`src/rtl/bpu_pkg.sv`:
```
// Shared types and helpers for the fetch-side branch predictor: next-PC select
// encoding, 2-bit counter states and saturating arithmetic.
package bpu_pkg;

  typedef enum logic [1:0] {
    PCSEL_SEQ    = 2'b00,
    PCSEL_PRED   = 2'b01,
    PCSEL_EX_TGT = 2'b10,
    PCSEL_EX_SEQ = 2'b11
  } pc_sel_e;

  localparam logic [1:0] CNT_SNT = 2'b00;
  localparam logic [1:0] CNT_WNT = 2'b01;
  localparam logic [1:0] CNT_WT  = 2'b10;
  localparam logic [1:0] CNT_ST  = 2'b11;

  function automatic logic [1:0] sat_inc(input logic [1:0] c);
    return (c == CNT_ST) ? CNT_ST : c + 2'b01;
  endfunction

  function automatic logic [1:0] sat_dec(input logic [1:0] c);
    return (c == CNT_SNT) ? CNT_SNT : c - 2'b01;
  endfunction

  function automatic logic [31:0] sat_inc32(input logic [31:0] v);
    return (v == 32'hFFFF_FFFF) ? v : v + 32'd1;
  endfunction

endpackage

```
`src/rtl/bpu_table.sv`:
```
// Direct-mapped BTB + 2-bit BHT storage: one combinational read port for fetch
// lookup and one synchronous read-modify-write port that applies a training update.
module bpu_table
  import bpu_pkg::*;
#(
  parameter int         XLEN     = 32,
  parameter int         ENTRIES  = 64,
  parameter logic [1:0] CNT_INIT = CNT_WNT,
  localparam int        IDXW     = $clog2(ENTRIES),
  localparam int        TAGW     = XLEN - IDXW - 2
) (
  input  logic            clk,
  input  logic            reset,
  input  logic [IDXW-1:0] rd_idx,
  output logic            rd_valid,
  output logic [TAGW-1:0] rd_tag,
  output logic [XLEN-1:0] rd_target,
  output logic [1:0]      rd_cnt,
  input  logic            wr_en,
  input  logic [IDXW-1:0] wr_idx,
  input  logic [TAGW-1:0] wr_tag,
  input  logic [XLEN-1:0] wr_target,
  input  logic            wr_taken,
  input  logic            wr_is_jump
);

  logic            valid_q  [ENTRIES];
  logic [1:0]      cnt_q    [ENTRIES];
  logic [TAGW-1:0] tag_q    [ENTRIES];
  logic [XLEN-1:0] target_q [ENTRIES];

  logic       wr_hit;
  logic       wr_valid_d;
  logic [1:0] wr_cnt_d;
  logic       wr_meta;

  assign rd_valid  = valid_q[rd_idx];
  assign rd_tag    = tag_q[rd_idx];
  assign rd_target = target_q[rd_idx];
  assign rd_cnt    = cnt_q[rd_idx];

  assign wr_hit = valid_q[wr_idx] && (tag_q[wr_idx] == wr_tag);

  // A taken resolution that misses (or finds a different tag) reallocates the
  // entry: branches start weakly taken, jumps strongly taken.
  always_comb begin
    wr_valid_d = valid_q[wr_idx];
    wr_cnt_d   = cnt_q[wr_idx];
    wr_meta    = 1'b0;
    if (wr_taken) begin
      wr_valid_d = 1'b1;
      wr_meta    = 1'b1;
      if (wr_is_jump) begin
        wr_cnt_d = CNT_ST;
      end else if (wr_hit) begin
        wr_cnt_d = sat_inc(cnt_q[wr_idx]);
      end else begin
        wr_cnt_d = CNT_WT;
      end
    end else if (wr_hit) begin
      wr_cnt_d = sat_dec(cnt_q[wr_idx]);
    end
  end

  always_ff @(posedge clk) begin
    if (reset) begin
      for (int i = 0; i < ENTRIES; i++) begin
        valid_q[i] <= 1'b0;
        cnt_q[i]   <= CNT_INIT;
      end
    end else if (wr_en) begin
      valid_q[wr_idx] <= wr_valid_d;
      cnt_q[wr_idx]   <= wr_cnt_d;
    end
  end

  // Tag/target need no reset: they are only observed through a set valid bit.
  always_ff @(posedge clk) begin
    if (!reset && wr_en && wr_meta) begin
      tag_q[wr_idx]    <= wr_tag;
      target_q[wr_idx] <= wr_target;
    end
  end

endmodule

```
`src/rtl/branch_predict_ctrl.sv`:
```
// Fetch-side branch predictor and PC-redirect controller: BTB/BHT lookup on the
// IF PC, EX-stage mispredict detection, delayed table training and statistics.
module branch_predict_ctrl
  import bpu_pkg::*;
#(
  parameter int         XLEN     = 32,
  parameter int         ENTRIES  = 64,
  parameter logic [1:0] CNT_INIT = CNT_WNT
) (
  input  logic            clk,
  input  logic            reset,
  input  logic [XLEN-1:0] if_pc,
  output logic            pred_taken,
  output logic [XLEN-1:0] pred_target,
  input  logic            ex_valid,
  input  logic            ex_is_branch,
  input  logic            ex_is_jump,
  input  logic            ex_taken,
  input  logic [XLEN-1:0] ex_pc,
  input  logic [XLEN-1:0] ex_target,
  input  logic            ex_pred_taken,
  input  logic [XLEN-1:0] ex_pred_target,
  output logic [1:0]      pc_sel,
  output logic            flush,
  output logic [31:0]     stat_branches,
  output logic [31:0]     stat_mispred
);

  localparam int IDXW = $clog2(ENTRIES);
  localparam int TAGW = XLEN - IDXW - 2;

  logic [IDXW-1:0] if_idx;
  logic [TAGW-1:0] if_tag;
  logic            rd_valid;
  logic [TAGW-1:0] rd_tag;
  logic [XLEN-1:0] rd_target;
  logic [1:0]      rd_cnt;
  logic            rd_hit;

  logic    res;
  logic    mispred;
  pc_sel_e sel;

  logic            upd_valid_q;
  logic [IDXW-1:0] upd_idx_q;
  logic [TAGW-1:0] upd_tag_q;
  logic [XLEN-1:0] upd_target_q;
  logic            upd_taken_q;
  logic            upd_is_jump_q;

  logic [31:0] stat_branches_q, stat_branches_d;
  logic [31:0] stat_mispred_q, stat_mispred_d;

  logic unused_pc_bits;
  assign unused_pc_bits = ^{if_pc[1:0], ex_pc[1:0]};

  assign if_idx = if_pc[IDXW+1:2];
  assign if_tag = if_pc[XLEN-1:IDXW+2];

  bpu_table #(
    .XLEN     (XLEN),
    .ENTRIES  (ENTRIES),
    .CNT_INIT (CNT_INIT)
  ) u_table (
    .clk        (clk),
    .reset      (reset),
    .rd_idx     (if_idx),
    .rd_valid   (rd_valid),
    .rd_tag     (rd_tag),
    .rd_target  (rd_target),
    .rd_cnt     (rd_cnt),
    .wr_en      (upd_valid_q),
    .wr_idx     (upd_idx_q),
    .wr_tag     (upd_tag_q),
    .wr_target  (upd_target_q),
    .wr_taken   (upd_taken_q),
    .wr_is_jump (upd_is_jump_q)
  );

  assign rd_hit      = rd_valid && (rd_tag == if_tag);
  assign pred_taken  = rd_hit && rd_cnt[1];
  assign pred_target = rd_hit ? rd_target : '0;

  // A taken resolution is also wrong when it went to a different target.
  assign res     = ex_valid && (ex_is_branch || ex_is_jump);
  assign mispred = res && ((ex_taken != ex_pred_taken) ||
                           (ex_taken && (ex_target != ex_pred_target)));
  assign flush   = mispred;

  always_comb begin
    sel = PCSEL_SEQ;
    if (mispred && ex_taken) begin
      sel = PCSEL_EX_TGT;
    end else if (mispred) begin
      sel = PCSEL_EX_SEQ;
    end else if (pred_taken) begin
      sel = PCSEL_PRED;
    end
  end
  assign pc_sel = sel;

  always_ff @(posedge clk) begin
    if (reset) begin
      upd_valid_q <= 1'b0;
    end else begin
      upd_valid_q <= res;
    end
  end

  always_ff @(posedge clk) begin
    if (res) begin
      upd_idx_q     <= ex_pc[IDXW+1:2];
      upd_tag_q     <= ex_pc[XLEN-1:IDXW+2];
      upd_target_q  <= ex_target;
      upd_taken_q   <= ex_taken;
      upd_is_jump_q <= ex_is_jump;
    end
  end

  always_comb begin
    stat_branches_d = res ? sat_inc32(stat_branches_q) : stat_branches_q;
    stat_mispred_d  = mispred ? sat_inc32(stat_mispred_q) : stat_mispred_q;
  end

  always_ff @(posedge clk) begin
    if (reset) begin
      stat_branches_q <= '0;
      stat_mispred_q  <= '0;
    end else begin
      stat_branches_q <= stat_branches_d;
      stat_mispred_q  <= stat_mispred_d;
    end
  end

  assign stat_branches = stat_branches_q;
  assign stat_mispred  = stat_mispred_q;

endmodule

```
`config.mk`:
```
export PLATFORM = ihp-sg13g2
export DESIGN_NAME = branch_predict_ctrl
export DESIGN_NICKNAME = d
export VERILOG_FILES = /design/src/rtl/bpu_pkg.sv /design/src/rtl/bpu_table.sv /design/src/rtl/branch_predict_ctrl.sv
export SDC_FILE = /design/constraint.sdc
export NUM_CORES = 2
export LEC_CHECK = 0
export ABC_CLOCK_PERIOD_IN_PS = 2900
export BUFFER_PORTS_ARGS = -buffer_cell sg13g2_buf_2
export CAP_MARGIN = 20
export CORE_AREA = 20 20 966 969
export CTS_CLUSTER_DIAMETER = 30
export CTS_CLUSTER_SIZE = 6
export DETAILED_ROUTE_END_ITERATION = 12
export DIE_AREA = 0 0 986 989
export GPL_TIMING_DRIVEN = 0
export SYNTH_ARGS = -nofsm -noshare
export SYNTH_HDL_FRONTEND = slang
export SYNTH_SLANG_ARGS = --single-unit
```
`constraint.sdc`:
```
create_clock -name clk -period 2.9 [get_ports clk]
set_clock_uncertainty 0.05 [all_clocks]
set_input_delay 0.58 -clock clk [delete_from_list [all_inputs] [get_ports clk]]
set_output_delay 0.58 -clock clk [all_outputs]
set_load 0.01 [all_outputs]
```
== Word level (Yosys, flattened, before mapping) ==
Memories as Yosys holds them, arrays and structs flattened. A register that Yosys moved wholly into a read port is not among the register bits.
Cells that the tools add are included.
Widths: inputs -> output; s select.

* Equal/unequal tests: 7
* Muxes and demuxes: 28
* Add/subtract/negate cells: 4
* Bitwise gates (word level): 2
* Reduce and logical (&&, ||, !) cells: 17

{| class="wikitable"
|+ Operators with widths
! cell !! number
|-
| $add 32x1->32 const B || 2
|-
| $eq 32x32->1 const B || 2
|-
| $eq 24x24->1 || 2
|-
| $mux 32 || 1
|-
| $ne 32x32->1 || 1
|-
| $mux 6 || 5
|-
| $mux 2 || 9
|-
| $mux 1 || 13
|-
| $logic_and 1x1->1 || 9
|-
| $reduce_and 2->1 || 2
|-
| $add 2x1->2 const B || 1
|-
| $eq 2x2->1 const B || 1
|-
| $logic_not 2->1 || 1
|-
| $logic_or 1x1->1 || 2
|-
| $not 1->1 || 2
|-
| $reduce_or 2->1 || 1
|-
| $sub 2x1->2 const B || 1
|-
| $logic_not 1->1 || 1
|-
| $ne 1x1->1 || 1
|-
| $reduce_or 1->1 || 1
|}

* Logic and storage cells: 70
* Memories kept: 4
* Input bits: 135
* Flip-flop bits (word level): 129
* Output and inout port bits: 100
* Bits in writable memories: 3776

{| class="wikitable"
|+ Memory list
! name !! words !! width !! read ports !! clocked after memory_dff !! wr ports !! line !! source
|-
| u_table.target_q || 64 || 32 || 1 || 0 || 1 || bpu_table.sv:30 || <nowiki>logic [XLEN-1:0] target_q [ENTRIES];</nowiki>
|-
| u_table.tag_q || 64 || 24 || 2 || 1 || 1 || bpu_table.sv:29 || <nowiki>logic [TAGW-1:0] tag_q [ENTRIES];</nowiki>
|-
| u_table.cnt_q || 64 || 2 || 2 || 1 || 64 || bpu_table.sv:28 || <nowiki>logic [1:0] cnt_q [ENTRIES];</nowiki>
|-
| u_table.valid_q || 64 || 1 || 2 || 1 || 64 || bpu_table.sv:27 || <nowiki>logic valid_q [ENTRIES];</nowiki>
|}

== Depth between registers and ports, before layout ==
An unclocked memory read counts as a cell.

* Depth in word-level cells: 7
* Depth in mapped cells: 19
* Mapped depth without buffers: 10

== Hierarchy ==
A second synthesis with hierarchy kept.

* Cells, all modules: 13490
* Area total of the unflattened synthesis: 355019.3 um^2

{| class="wikitable"
|+ By module, submodules not included
! module !! times used !! area an instance (um^2) !! cells an instance !! seq. area each (um^2)
|-
| bpu_table || 1 || 342581.7 || 12813 || 184981.7
|-
| branch_predict_ctrl || 1 || 12437.6 || 677 || 6319.6
|}

== Worst setup path before layout ==
OpenSTA, ideal clock, no wires.

* Path kind: in2out
* Start point: input if_pc[4]
* End point: output pc_sel[0]
* Arrival time: 2.349 ns
* Setup slack: -0.079 ns
* Data required time: 2.270 ns
* Path buffers: 4
* Stages: 13
* Cells stage by stage: buf_8 > buf_4 > buf_2 > mux4_1 > mux4_1 > mux4_1 > xnor2_1 > nand4_1 > nor3_1 > nand4_1 > buf_4 > nand2b_1 > a22oi_1

* Cells in the longest elaborated chain, start to end: 7
* Elaborated cells on any way between the ends: 9
* Classes of those cells: eq/ne (1); mux (3); reduce/logical (2); memory (3)

{| class="wikitable"
|+ RTL lines
! item !! line !! source
|-
| from (decl) || branch_predict_ctrl.sv:12 || <nowiki>input logic [XLEN-1:0] if_pc,</nowiki>
|-
| $mem_v2 64x24 || -- ||
|-
| $eq 24x24->1 || branch_predict_ctrl.sv:80 || <nowiki>assign rd_hit = rd_valid && (rd_tag == if_tag);</nowiki>
|-
| $logic_and 1x1->1 || branch_predict_ctrl.sv:80 ||
|-
| $logic_and 1x1->1 (*) || branch_predict_ctrl.sv:81 || <nowiki>assign pred_taken = rd_hit && rd_cnt[1];</nowiki>
|-
| $mux 1 (*) || branch_predict_ctrl.sv:96 || <nowiki>end else if (pred_taken) begin</nowiki>
|-
| $mux 2 (*) || branch_predict_ctrl.sv:94 || <nowiki>end else if (mispred) begin</nowiki>
|-
| $mux 2 (*) || branch_predict_ctrl.sv:92 || <nowiki>if (mispred && ex_taken) begin</nowiki>
|-
| to (decl) || branch_predict_ctrl.sv:23 || <nowiki>output logic [1:0] pc_sel,</nowiki>
|}

Mark *: on every way between the ends. The rest lies on a longest branch, timed or not.

== Final worst setup path ==
* Start point: input if_pc[4]
* End point: output pred_target[4]

* Cells in the longest elaborated chain, start to end: 4
* Elaborated cells on any way between the ends: 6
* Classes of those cells: eq/ne (1); mux (1); reduce/logical (1); memory (3)

{| class="wikitable"
|+ RTL lines
! item !! line !! source
|-
| $mem_v2 64x24 || -- ||
|-
| $eq 24x24->1 || branch_predict_ctrl.sv:80 ||
|-
| $logic_and 1x1->1 || branch_predict_ctrl.sv:80 ||
|-
| $mux 32 (*) || branch_predict_ctrl.sv:82 || <nowiki>assign pred_target = rd_hit ? rd_target : '0;</nowiki>
|-
| to (decl) || branch_predict_ctrl.sv:14 || <nowiki>output logic [XLEN-1:0] pred_target,</nowiki>
|}

Marked as above.

==> results by stage <==
Power:
- Dividing total power by cell area gives a power density of 422 mW/mm^2.
- The peak supply drop is 13.8 mV.
- The leakage dissipation is 29800 nW.

Global routing:
- Global routing finished with a remaining overflow of 0.
- The number of global-route vias before repair is 144000.
- The maximum number of pins on one net before global-route repair is 17.
- The wire length of the first global-routing pass is 1820 mm.
- The number of antenna violations at the first check in global routing is 36.
- In the global route stage, overall resource usage came out at 18.5%.

Detailed routing:
- The DRC violation count after routing is 0.
- The number of optimization iterations in the first detailed-route pass is 6.
- Using the TritonRoute via totals, the vias-per-cell ratio works out to 7.34.
- Detailed routing inserted a total of 156000 vias.
- Dividing the detail-routed wire length by the instance count gives 68.7 um.
- The initial DRC count is 20700.
- The count of antenna-violating nets left after detailed routing is 0.
- The aggregate routed wire length is 1460 mm.

Cells and area:
- The finished cells cover 0.496 mm^2.
- The fill cell instance count of the final layout is 42700.
- The post-route netlist has 17.8% of its cells at a drive strength greater than 1.
- Registers take 0.192 mm^2.
- The synthesis-to-layout area growth is 39.0%.
- The multi-input combinational cells in the finished layout cover a total of 0.149 mm^2.
- The count of nets after finishing is 20500.

Synth:
- The top cell type by total area after synthesis is dfrbpq_1.
- The combined area of all synthesized cells is 0.357 mm^2.
- The count of cell types in the netlist is 38.
- The commonest cells after synthesis are dfrbpq_1, mux2_1, mux4_1.
- After synthesis, the largest area contributor takes up 53.7% of total cell area.
- The cell with the most instances after synthesis is dfrbpq_1.
- The synthesized design contains 3911 register bits.
- Synthesis handed over a netlist of 13000 instances.
- The dominant register cell in the synthesized netlist is dfrbpq_1.
- The warning count from the yosys run is 1.
- The synthesized area per cell is 27.5 um^2.
- The share of the yosys chip area belonging to registers is 53.7%.
- Ranked by total cell area, the synthesized netlist is headed by dfrbpq_1, mux2_1, mux4_1, buf_1, o21ai_1.

STA:
- The final setup violation count is 294.
- The number of max-fanout violations in the final report is 10.
- At the pin with the least slew margin, the transition time is 1250 ps.
- The final-layout worst hold slack is 223 ps.
- Setup repair after global routing could not meet its margin everywhere.
- The sum of negative setup slack is -197360 ps.
- The minimum clock period after layout is 5200 ps.
- Headroom to the max-slew limit came out at 50.1%.
- The final-report max-slew violation count is 0.
- The number of failing hold endpoints at the final stage is 0.
- Setup slack on the critical path of the routed design comes to -2300 ps.
- Static timing analysis puts the maximum clock frequency at 192 MHz.
- In the finished design, the share of the clock period the worst path needs comes to 179%.

Placement:
- The HPWL after detailed placement is 1140 mm.
- Routability-driven placement finished with a final weighted congestion of 0.576.
- After detailed placement, the total cell area comes to 0.398 mm^2.
- Buffers placed on the I/O ports in this run total 222.

Job:
- The number of maximum-capacitance constraint violations is 0.

Clock network:
- The latest clock arrival within the worst-skew pair is 640 ps.
- The CTS root buffer is buf_16.
- In this run the deepest clock path goes through 5 buffers.
- TritonCTS built the clock tree.
- Clock tree synthesis found a total of 3911 sinks.
- The clock slew seen by the registers of the worst setup and hold paths is 20 ps.
- The CTS buffer count is 1547.
- The H-tree was split into 8 levels.

Critical path:
- The worst path arrival time is 4570 ps.
- The worst setup path is launched from an input pin.
- The critical path is of the in -> out type.
- The endpoint type of the worst setup path is an output pin.
- The maximum fanout count along the critical path is 8.
- The data required time at the worst endpoint is 2270 ps.

Die:
- The floorplan step defined a die boundary enclosing 0.975 mm^2.
- The region available for standard cell placement spans 0.894 mm^2.
- Measured along the x axis, the die boundary spans 986 um.
- The floorplan step set the die height to 989 um.
- The starting density of the core is 39.9%.
- The well-tap cell count is 0.
- The count of standard-cell rows is 250.
- 235 I/O pins were placed.

Worst hold path:
- The tightest min-delay check is of the in -> reg type.

Status:
- The checks that failed: max-fanout violations, negative setup slack.
- The run finished, with violations left.
==> worst paths after layout <==
path | end | startpoint | depth (start not counted) | slack [ps]
max reg2reg | u_table.cnt_q[22][0] | register | 25 | -1000
max | pred_target[4] | if_pc[4] | 17 | -2300
min | upd_tag_q[0] | ex_pc[8] | 2 | 220
min reg2reg | u_table.tag_q[48][16] | u_table.tag_q[48][16] | 2 | 250
==> cell families after synthesis <==
group / after synthesis / share of synthesized area [%]
other: 1 / 0.00203
AO/OA/AOI/OAI: 751 / 2.10
flip-flops: 3911 / 53.7
XOR/XNOR: 144 / 0.586
AND/OR/NAND/NOR: 1251 / 3.07
buffers and inverters: 1616 / 4.78
multiplexers: 5289 / 35.7
==> per-layer routing <==
layer / up-vias / wire length [um] / track usage, %
Metal1: 65500 / - / -
Metal3: 12100 / 661000 / 31.7
Metal2: 77000 / 588000 / 38.6
Metal5: - / 37000 / 0.749
Metal4: 1610 / 176000 / 3.59
==> worst max-delay path: stages <==
cell and delay (ps):
buf_8 110, buf_4 230, buf_4 240, buf_2 390, mux4_1 390, mux4_1 250, mux4_1 210, xnor2_1 280
nand4_1 210, nor3_2 140, nand4_1 590, buf_8 270, buf_16 110, buf_4 80, buf_16 80, nor2_2 200
buf_2 160
==> through the flow <==
stage / setup WS, ps / power, W / util, % / std cells
after floorplan: -4.86 / 0.0863 / - / 16900
after global routing: -2150 / 0.212 / 55.4 / 21200
after CTS: -2100 / 0.207 / 54.8 / 21100
after global placement: -3390 / 0.0915 / 43.4 / 17100
after detailed placement: -6520 / 0.0933 / 44.5 / 18400
final: -2300 / 0.209 / 55.5 / 21300
==> sequential cells by signal (all words and copies together) (netlist names), named ones only <==
name              cells
u_table.tag_q      1536
stat_branches        32
upd_taken_q           1
upd_target_q         32
u_table.target_q   2048
upd_idx_q             6
stat_mispred         32
upd_is_jump_q         1
u_table.cnt_q       128
u_table.valid_q      64
upd_valid_q           1
upd_tag_q            24
==> layout make-up <==
type	count	share of cell area, %
buffer	1532	3.95
sequential	3911	38.7
multi-input combinational	7435	30.0
tie	3911	5.73
clock inverter	681	0.873
timing repair buffer	1991	5.36
clock buffer	1746	15.4
inverter	31	0.0362
antenna	53	0.0582
==> report_power, final <==
group / switching (W) / internal (W)
combinational: 0.00982 / 0.00832
sequential: 0.000990 / 0.0761
clock: 0.0295 / 0.0846
==> layout by cell type (no fill, tap or decap), drive strengths merged, types with 10 or more instances in the layout <==
cell type,n
dlygate4sd3,55
nand4,31
mux4,1579
or4,10
dfrbpq,3911
nor2b,60
and4,10
o21ai,466
tiehi,3911
a221oi,83
nor2,304
or2,20
inv,712
nor3,47
nand3,49
a21oi,71
buf,5214
antennanp,53
a22oi,131
and2,57
nand2b,99
xor2,63
nor4,33
nand2,385
xnor2,81
nand3b,132
mux2,3710
==> timing repair <==
| action | CTS | global route |
|---|---|---|
| gates cloned | 0 | 0 |
| hold buffers | 54 | 1 |
| endpoints found under the hold margin | 59 | 1 |
| gates resized for setup | 1261 | 453 |
| pin swaps | 158 | 137 |
| setup buffers | 189 | 203 |
| endpoints found under the setup margin | 2238 | 2576 |
(Power assumes the default switching activity.)
